File: src/rtl/calc_key_ctrl.sv
// Keypad cursor controller and left-to-right expression evaluator for the
// calculator LCD. Navigation/select pulses move a 4x4 cursor and edit a
// 16-character buffer; '=' scans the buffer one character per clock and
// publishes a 16-bit unsigned result.
module calc_key_ctrl #(
  parameter int MAX_LEN = 16,
  parameter int GRID    = 4
) (
  input  logic         clk_in,
  input  logic         sys_rst_n,
  input  logic         btn_up,
  input  logic         btn_down,
  input  logic         btn_left,
  input  logic         btn_right,
  input  logic         btn_ok,
  output logic [3:0]   cursor_x,
  output logic [3:0]   cursor_y,
  output logic [127:0] disp_str_flat,
  output logic [15:0]  result,
  output logic         calc_done,
  output logic         busy
);

  localparam logic [4:0] LEN_MAX = 5'(MAX_LEN);
  localparam logic [3:0] EDGE    = 4'(GRID - 1);
  localparam logic [7:0] SPACE   = 8'h20;

  typedef enum logic [1:0] {IDLE, EVAL, FINISH} state_t;

  state_t      state, state_nxt;
  logic [7:0]  chars [MAX_LEN];
  logic [4:0]  len, len_m1, idx;
  logic [15:0] acc, operand;
  logic [7:0]  pend_op, key, last_char, scan_char;
  logic        last_is_digit, eq_go;

  function automatic logic is_digit(input logic [7:0] c);
    return (c >= "0") && (c <= "9");
  endfunction

  function automatic logic is_op(input logic [7:0] c);
    return (c == "+") || (c == "-") || (c == "*");
  endfunction

  function automatic logic [7:0] key_at(input logic [1:0] row, input logic [1:0] col);
    logic [7:0] k;
    k = SPACE;
    case ({row, col})
      4'd0:  k = "1";
      4'd1:  k = "2";
      4'd2:  k = "3";
      4'd3:  k = "+";
      4'd4:  k = "4";
      4'd5:  k = "5";
      4'd6:  k = "6";
      4'd7:  k = "-";
      4'd8:  k = "7";
      4'd9:  k = "8";
      4'd10: k = "9";
      4'd11: k = "*";
      4'd12: k = "C";
      4'd13: k = "0";
      4'd14: k = "=";
      4'd15: k = "B";
    endcase
    return k;
  endfunction

  // All arithmetic is modulo 2^16; multiply keeps the low half.
  function automatic logic [15:0] apply_op(input logic [15:0] a, input logic [7:0] op,
                                           input logic [15:0] b);
    logic [15:0] r;
    case (op)
      "-":     r = a - b;
      "*":     r = a * b;
      default: r = a + b;
    endcase
    return r;
  endfunction

  function automatic logic [3:0] step_up(input logic [3:0] v);
    return (v == EDGE) ? 4'd0 : v + 4'd1;
  endfunction

  function automatic logic [3:0] step_dn(input logic [3:0] v);
    return (v == 4'd0) ? EDGE : v - 4'd1;
  endfunction

  // Key decode, buffer-tail inspection and next-state selection.
  always_comb begin
    state_nxt     = state;
    key           = key_at(cursor_y[1:0], cursor_x[1:0]);
    len_m1        = len - 5'd1;
    last_char     = (len == 5'd0) ? SPACE : chars[len_m1[3:0]];
    last_is_digit = is_digit(last_char);
    scan_char     = chars[idx[3:0]];
    eq_go         = (state == IDLE) && btn_ok && (key == "=") && last_is_digit;
    case (state)
      IDLE:    if (eq_go) state_nxt = EVAL;
      EVAL:    if (idx == len) state_nxt = FINISH;
      FINISH:  state_nxt = IDLE;
      default: state_nxt = IDLE;
    endcase
  end

  // State register.
  always_ff @(posedge clk_in or negedge sys_rst_n) begin
    if (!sys_rst_n) state <= IDLE;
    else            state <= state_nxt;
  end

  // Cursor, buffer editing, and the sequential evaluator datapath.
  always_ff @(posedge clk_in or negedge sys_rst_n) begin
    if (!sys_rst_n) begin
      cursor_x  <= 4'd0;
      cursor_y  <= 4'd0;
      for (int k = 0; k < MAX_LEN; k++) chars[k] <= SPACE;
      len       <= 5'd0;
      idx       <= 5'd0;
      acc       <= 16'd0;
      operand   <= 16'd0;
      pend_op   <= "+";
      result    <= 16'd0;
      calc_done <= 1'b0;
      busy      <= 1'b0;
    end else begin
      case (state)
        IDLE: begin
          if (btn_ok) begin
            if (is_digit(key) || is_op(key)) begin
              // An operator must follow a digit; digits only need room.
              if ((len < LEN_MAX) && (is_digit(key) || last_is_digit)) begin
                chars[len[3:0]] <= key;
                len             <= len + 5'd1;
                calc_done       <= 1'b0;
              end
            end else if (key == "B") begin
              if (len != 5'd0) begin
                chars[len_m1[3:0]] <= SPACE;
                len                <= len_m1;
                calc_done          <= 1'b0;
              end
            end else if (key == "C") begin
              for (int k = 0; k < MAX_LEN; k++) chars[k] <= SPACE;
              len       <= 5'd0;
              result    <= 16'd0;
              calc_done <= 1'b0;
            end else if (eq_go) begin
              busy      <= 1'b1;
              idx       <= 5'd0;
              acc       <= 16'd0;
              operand   <= 16'd0;
              pend_op   <= "+";
              calc_done <= 1'b0;
            end
          end else if (btn_up) begin
            cursor_y <= step_dn(cursor_y);
          end else if (btn_down) begin
            cursor_y <= step_up(cursor_y);
          end else if (btn_left) begin
            cursor_x <= step_dn(cursor_x);
          end else if (btn_right) begin
            cursor_x <= step_up(cursor_x);
          end
        end
        EVAL: begin
          // One extra pass with idx == len lets the last scan settle before FINISH.
          if (idx < len) begin
            if (is_digit(scan_char)) begin
              operand <= operand * 16'd10 + {12'd0, scan_char[3:0]};
            end else begin
              acc     <= apply_op(acc, pend_op, operand);
              pend_op <= scan_char;
              operand <= 16'd0;
            end
          end
          idx <= idx + 5'd1;
        end
        FINISH: begin
          result    <= apply_op(acc, pend_op, operand);
          calc_done <= 1'b1;
          busy      <= 1'b0;
        end
        default: ;
      endcase
    end
  end

  // Flatten the character buffer onto the display bus, char k at [k*8+:8].
  always_comb begin
    disp_str_flat = '0;
    for (int k = 0; k < MAX_LEN; k++) disp_str_flat[k*8 +: 8] = chars[k];
  end

endmodule

File: config.mk
export PLATFORM = asap7
export DESIGN_NAME = calc_key_ctrl
export DESIGN_NICKNAME = d
export VERILOG_FILES = /design/src/rtl/calc_key_ctrl.sv
export SDC_FILE = /design/constraint.sdc
export NUM_CORES = 1
export LEC_CHECK = 0
export ABC_AREA = 1
export BUFFER_PORTS_ARGS = -buffer_cell BUFx2_ASAP7_75t_R
export CORE_MARGIN = 1
export CORE_UTILIZATION = 44
export CORNER = TC
export CTS_CLUSTER_SIZE = 40
export DETAILED_ROUTE_END_ITERATION = 8
export PLACE_DENSITY = 0.63
export SYNTH_ARGS = -nofsm -noshare
export SYNTH_HDL_FRONTEND = slang
export SYNTH_SLANG_ARGS = --single-unit
export TNS_END_PERCENT = 100
File: constraint.sdc
# times in ps, capacitances in fF
create_clock -name clk_in -period 1288 [get_ports clk_in]
set_input_delay 64.4 -clock clk_in [delete_from_list [all_inputs] [get_ports clk_in]]
set_output_delay 64.4 -clock clk_in [all_outputs]
set_load 1 [all_outputs]
==> impl_metrics.sql, run 1 <==
INSERT INTO impl_metrics (metric_group, metric, value, unit) VALUES
('outcome', 'outcome', 'finished clean', ''),
('synth', 'synth_area_per_cell', '0.1238', 'um2'),
('floorplan', 'fp.dieArea', '722.4', 'um2'),
('final_layout', 'layout-drive-gt1-share', '24.00', '%'),
('worst_setup_path', 'timing_worst_setup_path_type', 'reg2reg', ''),
('floorplan', 'rows', '91', ''),
('worst_setup_path', 'critical-path-slowest-cell', 'DFFASRHQNx1_ASAP7_75t_R', ''),
('synth', 'synth_cell_types', '43', ''),
('timing', 'fin_setup_tns', '0', 'ps'),
('pwr', 'leakagePower', '236.5', 'nW'),
('worst_setup_path', 'critical_path.max_fanout', '19', ''),
('final_layout', 'finish.net_count', '2557', ''),
('clock_tree', 'clock_buffer_count_from_cts', '15', ''),
('hold_path', 'hold_class', 'in2async', ''),
('synth', 'largest_family_of_logic_cells_by_synthesized_area', 'compound AO/OA/AOI/OAI gates', ''),
('clock_tree', 'clk_latency', '90', 'ps'),
('clock_tree', 'clkTransAtPathRegs', '16', 'ps'),
('timing', 'timing_hold_violations_final', '0', ''),
('synth', 'synthXorXnorAreaFrac', '8.363', '%'),
('floorplan', 'dieHeight', '26.88', 'um'),
('worst_setup_path', 'arrival', '977', 'ps'),
('synth', 'fraction_of_the_mapped_netlist_area_in_simple_logic_gates', '19.58', '%'),
('synth', 'seq_area_frac_synth', '28.68', '%'),
('floorplan', 'core_area', '610.3', 'um2'),
('detailed_routing', 'drt_iter0_markers', '491', ''),
('synth', 'synth_ff_type', 'DFFASRHQNx1_ASAP7_75t_R', ''),
('final_layout', 'design_area', '295.9', 'um2'),
('synth', 'synth_compound_gate_area_share', '26.24', '%'),
('timing', 'final.setup_skew', '10.70', 'ps'),
('synth', 'number_of_synthesized_register_bits', '206', ''),
('clock_tree', 'cts-htree-levels', '1', ''),
('global_routing', 'vias_in_the_first_global_route', '18476', ''),
('global_routing', 'gr-usage-all-layers', '11.66', '%'),
('detailed_routing', 'finalWirelength', '7.159', 'mm'),
('final_layout', 'layout.cells.most_common_list', 'INVx1_ASAP7_75t_R (419), NOR2x1_ASAP7_75t_R (259), OAI21x1_ASAP7_75t_R (212)', ''),
('floorplan', 'die_x', '26.88', 'um'),
('synth', 'yosys_warnings', '1', ''),
('pwr', 'power_density_normalized_to_cell_area', '4926', 'nW/um2'),
('synth', 'netlist_instances', '2200', ''),
('placed_design', 'gp_routability_congestion', '0.6123', ''),
('final_layout', 'antennaDiodeCount', '0', ''),
('pwr', 'worst_ir_drop_vdd', '2.135', 'mV'),
('placed_design', 'dp_hpwl', '5.424', 'mm'),
('detailed_routing', 'route.detailed.drc', '0', ''),
('synth', 'synthArstFlopShare', '100.0', '%'),
('timing', 'drv_slew', '0', ''),
('worst_setup_path', 'startpoint_type', 'flop', ''),
('floorplan', 'top_level_ports', '161', ''),
('detailed_routing', 'firstDrtPassIters', '4', ''),
('final_layout', 'syn2layout_area_growth', '8.657', '%'),
('timing', 'min_period', '916.5', 'ps'),
('timing', 'grt_setup_unrepaired', 'false', ''),
('timing', 'worst_slew_margin_relative_to_its_limit', '23.40', '%'),
('detailed_routing', 'final_antenna_net_count', '0', ''),
('timing', 'max_freq', '1.091', 'GHz'),
('global_routing', 'first_pass_grt_wire_length', '10.71', 'mm'),
('detailed_routing', 'detail_route.vias_per_cell', '7.727', ''),
('worst_setup_path', 'rr_worst_depth', '18', ''),
('global_routing', 'grt_overflow', '0', ''),
('worst_setup_path', 'critPathCaptureType', 'flop', ''),
('worst_setup_path', 'required_time_of_the_critical_path', '1348', 'ps'),
('global_routing', 'grt_start_max_net_pins', '141', ''),
('placed_design', 'io_buffer_count', '160', ''),
('worst_setup_path', 'critical-path-top-cell-by-count', 'FAx1_ASAP7_75t_R', ''),
('clock_tree', 'cts.sink_count', '206', ''),
('final_layout', 'final_util', '48.48', '%'),
('synth', 'synth_adder_area_share', '6.441', '%'),
('worst_setup_path', 'cp_slowest_stage_delay', '141', 'ps'),
('timing', 'hold-worst-slack', '5.459', 'ps'),
('run', 'max_cap_viol_count', '0', ''),
('clock_tree', 'cts.root.buffer_cell', 'BUFx8_ASAP7_75t_R', '');
==> worst max-delay path, delay by kind of cell (launching register included) <==
family	cells	cell delay (ps)
compound gates	3	54
xor+xnor	2	86
fa+ha+maj	6	381
buf+inv	3	125
flops	1	141
simple gates	4	94
==> stage by stage <==
stage / setup slack (ps) / instances
3_5_place_dp: 385.4 / 2627
5_1_grt: 343.7 / 2657
6_report: 371.5 / 2657
4_1_cts: 379.1 / 2656
3_3_place_gp: 386.4 / 2627
2_1_floorplan: 483.2 / 2405
==> layout make-up <==
| type | count | area, um2 |
|---|---|---|
| multi-input cells | 1435 | 165.1 |
| clock inverters | 8 | 1.064 |
| fillers | 3270 | 314.4 |
| repair buffers | 177 | 13.65 |
| inverters | 425 | 18.72 |
| flip-flops and latches | 206 | 78.09 |
| well taps | 182 | 5.307 |
| clock buffers | 18 | 4.957 |
| tie cells | 206 | 9.010 |
==> kinds of logic after synthesis <==
group	count (synthesis)
xor+xnor	142
flops	206
fa+ha+maj	87
other cells	1
buf+inv	558
compound gates	621
simple gates	585
==> state kept, by name (all words and copies together), names as in the netlist <==
name           flops
acc               16
calc_done          1
idx                5
disp_str_flat    128
state              2
operand           16
cursor_y           4
cursor_x           4
busy               1
result            16
len                5
pend_op            8
==> timing repair <==
item                      CTS  global route
setup buffers               0             0
hold buffers                3             0
hold endpoints to repair   58             0
resized for setup           0             0
==> layer usage <==
metal / up-vias / wire (um) / track usage [%]
M7: - / 6 / 0.09218
M6: 2 / 0 / 0
M5: 2 / 207 / 2.123
M4: 188 / 719 / 2.553
M3: 1442 / 3793 / 25.92
M2: 11727 / 2431 / 25.65
M1: 7169 / - / -
==> Yosys cell counts (2+ instances only) <==
master | count | area, um2
MAJx2_ASAP7_75t_R | 3 | 0.3937
AND5x1_ASAP7_75t_R | 4 | 0.4666
BUFx3_ASAP7_75t_R | 18 | 1.575
BUFx2_ASAP7_75t_R | 111 | 8.092
NAND2x2_ASAP7_75t_R | 10 | 1.458
NOR2x2_ASAP7_75t_R | 4 | 0.5832
XNOR2x2_ASAP7_75t_R | 23 | 3.689
OA22x2_ASAP7_75t_R | 3 | 0.4374
OR5x1_ASAP7_75t_R | 3 | 0.3499
AO32x1_ASAP7_75t_R | 33 | 3.849
OR3x1_ASAP7_75t_R | 18 | 1.575
NAND3x1_ASAP7_75t_R | 6 | 0.9623
AOI22x1_ASAP7_75t_R | 2 | 0.2916
NOR3x1_ASAP7_75t_R | 4 | 0.6415
NAND2x1_ASAP7_75t_R | 132 | 11.55
OA211x2_ASAP7_75t_R | 14 | 1.633
NOR2x1_ASAP7_75t_R | 259 | 22.66
INVx2_ASAP7_75t_R | 4 | 0.2333
OAI22x1_ASAP7_75t_R | 41 | 5.978
DFFASRHQNx1_ASAP7_75t_R | 206 | 78.09
BUFx6f_ASAP7_75t_R | 3 | 0.4374
OA21x2_ASAP7_75t_R | 111 | 11.33
AO21x1_ASAP7_75t_R | 100 | 8.748
FAx1_ASAP7_75t_R | 84 | 17.15
AOI221x1_ASAP7_75t_R | 9 | 1.837
OAI21x1_ASAP7_75t_R | 212 | 24.73
INVx1_ASAP7_75t_R | 419 | 18.33
XOR2x2_ASAP7_75t_R | 119 | 19.09
AOI211x1_ASAP7_75t_R | 2 | 0.3499
AO22x1_ASAP7_75t_R | 21 | 2.756
AND3x1_ASAP7_75t_R | 42 | 3.674
AND2x2_ASAP7_75t_R | 83 | 7.261
AND2x4_ASAP7_75t_R | 2 | 0.2916
AO221x1_ASAP7_75t_R | 35 | 5.103
OR4x1_ASAP7_75t_R | 4 | 0.4082
AOI21x1_ASAP7_75t_R | 38 | 4.432
OR2x2_ASAP7_75t_R | 12 | 1.050
==> worst paths after layout <==
| check | from | to | slack [ps] |
|---|---|---|---|
| setup / recovery | operand[4]$_DFFE_PN0P_ | result[15]$_DFFE_PN0P_ | 372 |
| hold / removal | sys_rst_n | disp_str_flat[80]$_DFFE_PN0P_ | 5 |
| setup reg to reg | operand[4]$_DFFE_PN0P_ | result[15]$_DFFE_PN0P_ | 372 |
| hold reg to reg | disp_str_flat[29]$_DFFE_PN1P_ | disp_str_flat[29]$_DFFE_PN1P_ | 55 |
| max in group asynchronous | sys_rst_n | disp_str_flat[117]$_DFFE_PN1P_ | 1074 |
| min in group clk_in | btn_left | cursor_x[1]$_DFFE_PN0P_ | 27 |
==> report_power, final <==
| part | internal, W | total, W | leakage, nW | switching, W |
|---|---|---|---|---|
| clock | 0.0000852 | 0.000165 | 8.86 | 0.0000799 |
| sequential | 0.000212 | 0.000296 | 31.7 | 0.0000839 |
| combinational | 0.000377 | 0.000997 | 196 | 0.000620 |
Power figures use the tool's default switching activity.
==> inputs of run 2 (changes only) <==
Settings changed: PLACE_DENSITY 0.63 to 0.66.
Clock period 1288 ps to 760 ps, I/O delays scaled along.
==> run 2 against run 1 <==
Against the previous run:
- sequential cell count did not move
- critical path type unchanged
- the flow now finishes with violations (setup timing)
- cell area up 5.8%
- critical path depth up 8
- total power grew 76%
- sequential share of layout area decreased by 1.4 points
- count of clock-buffer cells in the layout stayed put
- die area stayed put
==> impl_metrics.sql, run 2 (synthesis gave the netlist of run 1 again) <==
INSERT INTO impl_metrics (metric_group, metric, value, unit) VALUES
('clock_tree', 'cts-htree-levels', '1', ''),
('worst_setup_path', 'critPathCaptureType', 'flop', ''),
('timing', 'max_freq', '1.283', 'GHz'),
('timing', 'grt_setup_unrepaired', 'true', ''),
('clock_tree', 'cts.sink_count', '206', ''),
('detailed_routing', 'firstDrtPassIters', '5', ''),
('clock_tree', 'cts_tree', 'done', ''),
('outcome', 'failing_checks', 'setup timing', ''),
('worst_setup_path', 'startpoint_type', 'flop', ''),
('worst_setup_path', 'critical-path-slowest-cell', 'DFFASRHQNx1_ASAP7_75t_R', ''),
('final_layout', 'layout.cells.most_common_list', 'INVx1_ASAP7_75t_R (415), NOR2x1_ASAP7_75t_R (245), OAI21x1_ASAP7_75t_R (212)', ''),
('detailed_routing', 'detailroute.via_count', '21111', ''),
('timing', 'period_share', '102.5', '%'),
('final_layout', 'final_util', '51.28', '%'),
('timing', 'final.setup_skew', '11.87', 'ps'),
('final_layout', 'layout_filler_cell_count', '3165', ''),
('hold_path', 'hold_class', 'in2reg', ''),
('detailed_routing', 'route.detailed.drc', '0', ''),
('floorplan', 'fp.dieArea', '722.4', 'um2'),
('detailed_routing', 'wl_per_cell', '2.581', 'um'),
('detailed_routing', 'finalWirelength', '7.288', 'mm'),
('final_layout', 'finish.net_count', '2724', ''),
('detailed_routing', 'detail_route.vias_per_cell', '7.476', ''),
('clock_tree', 'cts.root.buffer_cell', 'BUFx8_ASAP7_75t_R', ''),
('detailed_routing', 'drt_iter0_markers', '509', ''),
('pwr', 'power_density_normalized_to_cell_area', '8218', 'nW/um2'),
('timing', 'tightest_slew', '259.1', 'ps'),
('floorplan', 'die_x', '26.88', 'um'),
('pwr', 'worst_ir_drop_vdd', '2.833', 'mV'),
('placed_design', 'dp_hpwl', '5.714', 'mm'),
('final_layout', 'layout-drive-gt1-share', '29.56', '%'),
('outcome', 'outcome', 'finished with violations', ''),
('pwr', 'leakagePower', '270.7', 'nW'),
('timing', 'fin_ws', '-19.33', 'ps'),
('global_routing', 'grt_start_max_net_pins', '120', ''),
('timing', 'hold-worst-slack', '6.426', 'ps'),
('timing', 'drv_slew', '0', ''),
('global_routing', 'grt_overflow', '0', ''),
('timing', 'worst_slew_margin_relative_to_its_limit', '19.02', '%'),
('clock_tree', 'clkTransAtPathRegs', '20', 'ps'),
('clock_tree', 'longest_clk_path_bufs', '3', ''),
('global_routing', 'vias_in_the_first_global_route', '19226', ''),
('worst_setup_path', 'arrival', '842', 'ps'),
('worst_setup_path', 'cp_slowest_stage_delay', '66', 'ps'),
('detailed_routing', 'final_antenna_net_count', '0', ''),
('clock_tree', 'clk_latency', '90', 'ps'),
('run', 'max_cap_viol_count', '0', ''),
('worst_setup_path', 'timing_worst_setup_path_type', 'reg2reg', ''),
('timing', 'min_period', '779.3', 'ps'),
('worst_setup_path', 'critical_path.max_fanout', '4', ''),
('final_layout', 'antennaDiodeCount', '0', ''),
('floorplan', 'dieHeight', '26.88', 'um'),
('timing', 'setup-violations-final', '4', ''),
('floorplan', 'rows', '91', ''),
('placed_design', 'gp_routability_congestion', '0.6334', ''),
('final_layout', 'largest_register_ffs', '128', ''),
('final_layout', 'final_common_cell', 'INVx1_ASAP7_75t_R', ''),
('worst_setup_path', 'required_time_of_the_critical_path', '822', 'ps'),
('placed_design', 'io_buffer_count', '160', ''),
('global_routing', 'first_pass_grt_wire_length', '10.91', 'mm'),
('floorplan', 'core_area', '610.3', 'um2'),
('timing', 'timing_hold_violations_final', '0', ''),
('final_layout', 'syn2layout_area_growth', '14.93', '%'),
('floorplan', 'top_level_ports', '161', ''),
('global_routing', 'gr-usage-all-layers', '11.90', '%'),
('floorplan', 'starting_density_of_the_core', '44.62', '%'),
('clock_tree', 'clock_buffer_count_from_cts', '15', '');
## run 2: final cells by class
type                       instances  area [um2]  area share [%]
multi-input combinational       1435       166.0           53.03
sequential                       206       78.09           24.95
timing repair buffer             344       29.80           9.522
inverter                         425       18.81           6.009
tie                              206       9.010           2.879
tap                              182       5.307           1.696
clock buffer                      18       4.797           1.533
clock inverter                     8       1.181          0.3773
## run 2: worst max-delay path, delay by kind of cell (launching register included)
kind | cells | cell delay (ps)
DFF | 1 | 66
and+or+nand+nor | 5 | 94
AOI/OAI and AO/OA | 7 | 152
buffers and inverters | 8 | 168
xor gates and xnor gates | 2 | 63
adders and majority gates | 4 | 208
## run 2: timing repair
action / CTS / global route
setup buffers: 44 / 6
pin swaps: 32 / 38
hold buffers: 6 / 0
hold endpoints to repair: 88 / 0
setup endpoints to repair: 8 / 8
## run 2: path summary, 6_finish.rpt
path | startpoint | end | slack [ps] | depth (start not counted)
hold / removal | btn_ok | cursor_y[0]$_DFFE_PN0P_ | 6 | 3
setup reg to reg | operand[3]$_DFFE_PN0P_ | result[15]$_DFFE_PN0P_ | -19 | 26
setup / recovery | operand[3]$_DFFE_PN0P_ | result[15]$_DFFE_PN0P_ | -19 | 26
min in group asynchronous | sys_rst_n | disp_str_flat[19]$_DFFE_PN0P_ | 7 | 5
max in group asynchronous | sys_rst_n | disp_str_flat[93]$_DFFE_PN1P_ | 571 | 6
hold reg to reg | disp_str_flat[29]$_DFFE_PN1P_ | disp_str_flat[29]$_DFFE_PN1P_ | 55 | 1
## run 2: routing by layer
layer / share of wire, % / vias up / global-route usage [%] / wire length, um
M5: 3.7 / 0 / 2.860 / 269
M4: 11 / 203 / 2.293 / 797
M2: 32 / 11859 / 25.65 / 2331
M6: 0 / 0 / 0 / 0
M7: 0 / - / 0 / 0
M1: - / 7504 / - / -
M3: 53 / 1545 / 26.68 / 3890
## run 2: metrics by stage
step           cells  power, W  setup TNS (ps)  cell area [um2]  setup WS [ps]
3_5_place_dp    2743  0.002253          -245.2            300.3         -55.52
2_1_floorplan   2405  0.001945          -12.53            282.4         -5.772
5_1_grt         2824  0.002659          -310.4            313.0         -56.14
6_report        2824  0.002572          -66.19            313.0         -19.33
4_1_cts         2819  0.002560          -44.56            311.6         -14.37
3_3_place_gp    2743  0.002238          -142.1            300.3         -39.16
## run 2: where the power goes
part / switching, W / internal, W / leakage, nW
Sequential: 0.0000804 / 0.000359 / 31.7
Combinational: 0.00114 / 0.000724 / 231
Clock: 0.000131 / 0.000138 / 8.32
==> inputs of run 3 (changes only) <==
--- a/config.mk
+++ b/config.mk
@@ -6,9 +6,9 @@
 export NUM_CORES = 1
 export LEC_CHECK = 0
-export ABC_AREA = 1
 export BUFFER_PORTS_ARGS = -buffer_cell BUFx2_ASAP7_75t_R
 export CORE_MARGIN = 1
 export CORE_UTILIZATION = 44
 export CORNER = TC
+export CTS_BUF_LIST = BUFx4_ASAP7_75t_R
 export CTS_CLUSTER_SIZE = 40
 export DETAILED_ROUTE_END_ITERATION = 8
==> constraint.sdc (replaced) <==
# times in ps, capacitances in fF
create_clock -name clk_in -period 760 [get_ports clk_in]
set_input_delay 114 -clock clk_in [delete_from_list [all_inputs] [get_ports clk_in]]
set_output_delay 114 -clock clk_in [all_outputs]
set_load 1 [all_outputs]
==> run 3 against run 2 <==
Against the previous run:
- the flow still finishes with violations (setup timing)
- first-iteration DRC count is 5.7% higher
- global-route usage is 0.50 points higher
- fmax shrank 4.4%
- sequential share of layout area up 0.56 points
- worst setup slack worse by 36 ps
- critical path depth is 4 lower
- critical path type unchanged
==> impl_metrics.sql, run 3 <==
INSERT INTO impl_metrics (metric_group, metric, value, unit) VALUES
('timing', 'timing_hold_violations_final', '0', ''),
('detailed_routing', 'final_antenna_net_count', '0', ''),
('worst_setup_path', 'critical_path.max_fanout', '8', ''),
('clock_tree', 'cts_tree', 'done', ''),
('final_layout', 'layout_filler_cell_count', '3156', ''),
('pwr', 'sw_share', '45.32', '%'),
('clock_tree', 'clkTransAtPathRegs', '19', 'ps'),
('pwr', 'leakagePower', '262.3', 'nW'),
('pwr', 'p_clk_share', '11.4', '%'),
('outcome', 'failing_checks', 'setup timing', ''),
('synth', 'synthArstFlopShare', '100.0', '%'),
('final_layout', 'multi_input_area', '165.6', 'um2'),
('worst_setup_path', 'required_time_of_the_critical_path', '835', 'ps'),
('worst_setup_path', 'worstReg2RegStart', 'acc[4]$_DFFE_PN0P_', ''),
('synth', 'synth_compound_gate_area_share', '21.28', '%'),
('global_routing', 'grt_overflow', '0', ''),
('worst_setup_path', 'wp_buf_inv', '3', ''),
('hold_path', 'hold_class', 'in2async', ''),
('synth', 'synthesis.area', '269.6', 'um2'),
('global_routing', 'grt_start_max_net_pins', '96', ''),
('timing', 'grt_setup_unrepaired', 'true', ''),
('synth', 'synth.top_cells.by_area', 'DFFASRHQNx1_ASAP7_75t_R (29%), XNOR2x2_ASAP7_75t_R (8.2%), FAx1_ASAP7_75t_R (6.4%)', ''),
('floorplan', 'die_x', '26.76', 'um'),
('global_routing', 'vias_in_the_first_global_route', '18935', ''),
('final_layout', 'syn2layout_area_growth', '13.51', '%'),
('synth', 'area_share_of_the_leading_cell_type_in_the_synthesized_netlist', '28.96', '%'),
('detailed_routing', 'detail_route.vias_per_cell', '7.810', ''),
('worst_setup_path', 'critPathCaptureType', 'flop', ''),
('worst_setup_path', 'cp_slowest_stage_delay', '64', 'ps'),
('timing', 'tightest_slew', '254.9', 'ps'),
('timing', 'period_share', '107.3', '%'),
('timing', 'setup-violations-final', '8', ''),
('synth', 'seq_area_frac_synth', '28.96', '%'),
('synth', 'yosys.cell_count.top_type', 'INVx1_ASAP7_75t_R', ''),
('synth', 'synth_adder_area_share', '7.819', '%'),
('floorplan', 'starting_density_of_the_core', '44.47', '%'),
('final_layout', 'finish.net_count', '2609', ''),
('worst_setup_path', 'critical-path-top-cell-by-count', 'MAJx2_ASAP7_75t_R', ''),
('worst_setup_path', 'total_stage_count_of_the_critical_path', '22', ''),
('detailed_routing', 'finalWirelength', '7.402', 'mm'),
('timing', 'max_freq', '1.227', 'GHz'),
('final_layout', 'ff_latch_area', '78.09', 'um2'),
('synth', 'netlist.top_cell.by_area', 'DFFASRHQNx1_ASAP7_75t_R', ''),
('pwr', 'worst_ir_drop_vdd', '2.128', 'mV'),
('worst_setup_path', 'startpoint', 'acc[4]$_DFFE_PN0P_', ''),
('final_layout', 'largest_register_ffs', '128', ''),
('clock_tree', 'cts.root.buffer_cell', 'BUFx4_ASAP7_75t_R', ''),
('worst_setup_path', 'startpoint_type', 'flop', ''),
('worst_setup_path', 'rr_worst_depth', '22', ''),
('synth', 'largest_family_of_logic_cells_by_synthesized_area', 'compound AO/OA/AOI/OAI gates', ''),
('clock_tree', 'cts-htree-levels', '2', ''),
('clock_tree', 'clk_latency', '103', 'ps'),
('pwr', 'post-layout-total-power', '0.002243', 'W'),
('worst_setup_path', 'worstPathCellList', 'BUFx6f > NOR2x1 > FAx1 > INVx1 > FAx1 > OR3x1 > INVx2 > FAx1 > XOR2x2 > FAx1 > MAJx2 > MAJx2 > MAJx2 > MAJx2 > MAJx2 > MAJx2 > MAJx2 > MAJx2 > XNOR2x2 > NAND2x1 > OA211x2 > OAI22x1', ''),
('floorplan', 'rows', '91', ''),
('synth', 'number_of_synthesized_register_bits', '206', ''),
('synth', 'synthXorXnorAreaFrac', '11.01', '%'),
('timing', 'min_period', '815.3', 'ps'),
('timing', 'fin_ws', '-55.30', 'ps'),
('placed_design', 'dp_hpwl', '5.742', 'mm'),
('synth', 'synth_ff_type', 'DFFASRHQNx1_ASAP7_75t_R', ''),
('pwr', 'internal_power', '0.001227', 'W'),
('detailed_routing', 'detailroute.via_count', '21267', ''),
('final_layout', 'antennaDiodeCount', '0', ''),
('detailed_routing', 'route.detailed.drc', '0', ''),
('final_layout', 'layout-drive-gt1-share', '37.07', '%'),
('outcome', 'outcome', 'finished with violations', ''),
('timing', 'drv_slew', '0', ''),
('synth', 'synth_cell_types', '47', ''),
('pwr', 'power_density_normalized_to_cell_area', '7330', 'nW/um2'),
('clock_tree', 'clock_buffer_count_from_cts', '40', ''),
('final_layout', 'final_common_cell', 'INVx1_ASAP7_75t_R', ''),
('placed_design', 'io_buffer_count', '160', ''),
('synth', 'fraction_of_the_mapped_netlist_area_in_simple_logic_gates', '21.20', '%'),
('worst_setup_path', 'timing.critical_path.max_delay_family', 'adder cells', ''),
('global_routing', 'first_pass_grt_wire_length', '11.02', 'mm'),
('global_routing', 'gr-usage-all-layers', '12.40', '%'),
('clock_tree', 'cts.sink_count', '206', ''),
('detailed_routing', 'wl_per_cell', '2.718', 'um'),
('run', 'max_cap_viol_count', '0', ''),
('worst_setup_path', 'arrival', '890', 'ps'),
('timing', 'final.setup_skew', '8.675', 'ps'),
('worst_setup_path', 'timing_worst_setup_path_type', 'reg2reg', ''),
('floorplan', 'top_level_ports', '161', ''),
('floorplan', 'dieHeight', '26.76', 'um'),
('pwr', 'netSwitchingPower', '0.001017', 'W'),
('timing', 'worst_slew_margin_relative_to_its_limit', '20.35', '%'),
('final_layout', 'layout.cells.most_common_list', 'INVx1_ASAP7_75t_R (331), DFFASRHQNx1_ASAP7_75t_R (206), TIEHIx1_ASAP7_75t_R (206)', ''),
('floorplan', 'core_area', '606.3', 'um2'),
('worst_setup_path', 'critical-path-slowest-cell', 'FAx1_ASAP7_75t_R', ''),
('pwr', 'comb_power_share', '59.4', '%'),
('pwr', 'power_frac_seq', '29.2', '%'),
('detailed_routing', 'firstDrtPassIters', '6', ''),
('synth', 'synth_area_per_cell', '0.1288', 'um2'),
('detailed_routing', 'drt_iter0_markers', '538', ''),
('placed_design', 'gp_routability_congestion', '0.6116', ''),
('synth', 'yosys_warnings', '1', ''),
('clock_tree', 'longest_clk_path_bufs', '3', ''),
('floorplan', 'fp.dieArea', '715.8', 'um2'),
('final_layout', 'final_util', '50.48', '%'),
('synth', 'ys_top_cells_by_count', 'INVx1_ASAP7_75t_R (332), DFFASRHQNx1_ASAP7_75t_R (206), NOR2x1_ASAP7_75t_R (185)', ''),
('synth', 'netlist_instances', '2094', '');
## run 3: power groups by stage
stage               Sequential, W  Combinational (W)  Clock, W
global route             0.000663            0.00138  0.000269
detailed placement       0.000658            0.00131         0
global placement         0.000656            0.00131         0
finish                   0.000655            0.00133  0.000256
CTS                      0.000651            0.00132  0.000256
floorplan                0.000613            0.00103         0
## run 3: routing by layer
metal	wire, um	vias to the layer above	track usage (%)
M4	992	190	3.402
M5	167	4	2.218
M6	1	2	0
M7	0	-	0
M1	-	7328	-
M2	2564	11981	29.24
M3	3675	1762	25.57
## run 3: logic make-up (layout without fill, tap and decap cells)
| group | Yosys count | count (layout) |
|---|---|---|
| other cells | 1 | 206 |
| xor+xnor | 185 | 185 |
| fa+ha+maj | 114 | 114 |
| buf+inv | 483 | 725 |
| flops | 206 | 206 |
| compound gates | 465 | 465 |
| simple gates | 640 | 640 |
## run 3: what timing repair did
action	in CTS	in global routing
cloned	0	0
setup endpoints to repair	8	9
pin swaps	11	9
gates resized for setup	5	0
hold buffers	0	0
setup buffers	13	10
## run 3: path summary, 6_finish.rpt
| kind | endpoint | slack (ps) |
|---|---|---|
| worst max-delay path | result[15]$_DFFE_PN0P_ | -55 |
| worst min-delay path | disp_str_flat[80]$_DFFE_PN0P_ | 14 |
| worst max register to register | result[15]$_DFFE_PN0P_ | -55 |
| worst min register to register | result[11]$_DFFE_PN0P_ | 56 |
| max in group asynchronous | disp_str_flat[5]$_DFFE_PN1P_ | 541 |
| min in group clk_in | result[11]$_DFFE_PN0P_ | 56 |
## run 3: worst reg2reg max path: cells and delay by family, from the launching register on
family / cells / stage delay (ps)
AOI/OAI and AO/OA: 2 / 56
xor gates and xnor gates: 2 / 78
adders and majority gates: 12 / 468
buffers and inverters: 3 / 56
DFF: 1 / 61
and+or+nand+nor: 3 / 70
## run 3: final cells by class
class | count | area share (%)
clock inverter | 13 | 0.2763
tie | 206 | 2.944
inverter | 334 | 4.788
sequential | 206 | 25.51
multi-input combinational | 1404 | 54.11
tap | 182 | 1.734
clock buffer | 52 | 1.734
timing repair buffer | 326 | 8.903
## run 3: stage by stage
stage	std cells	hold WS (ps)	instance area (um2)	setup TNS, ps	setup WS (ps)
6_report	2723	14.48	306.1	-247.8	-55.30
5_1_grt	2723	14.80	306.1	-456.9	-79.86
4_1_cts	2713	19.10	305.2	-218.7	-47.78
3_5_place_dp	2635	56.93	297.4	-253.1	-59.16
3_3_place_gp	2635	57.20	297.4	-177.8	-49.24
2_1_floorplan	2299	55.02	280.3	-293.6	-74.08
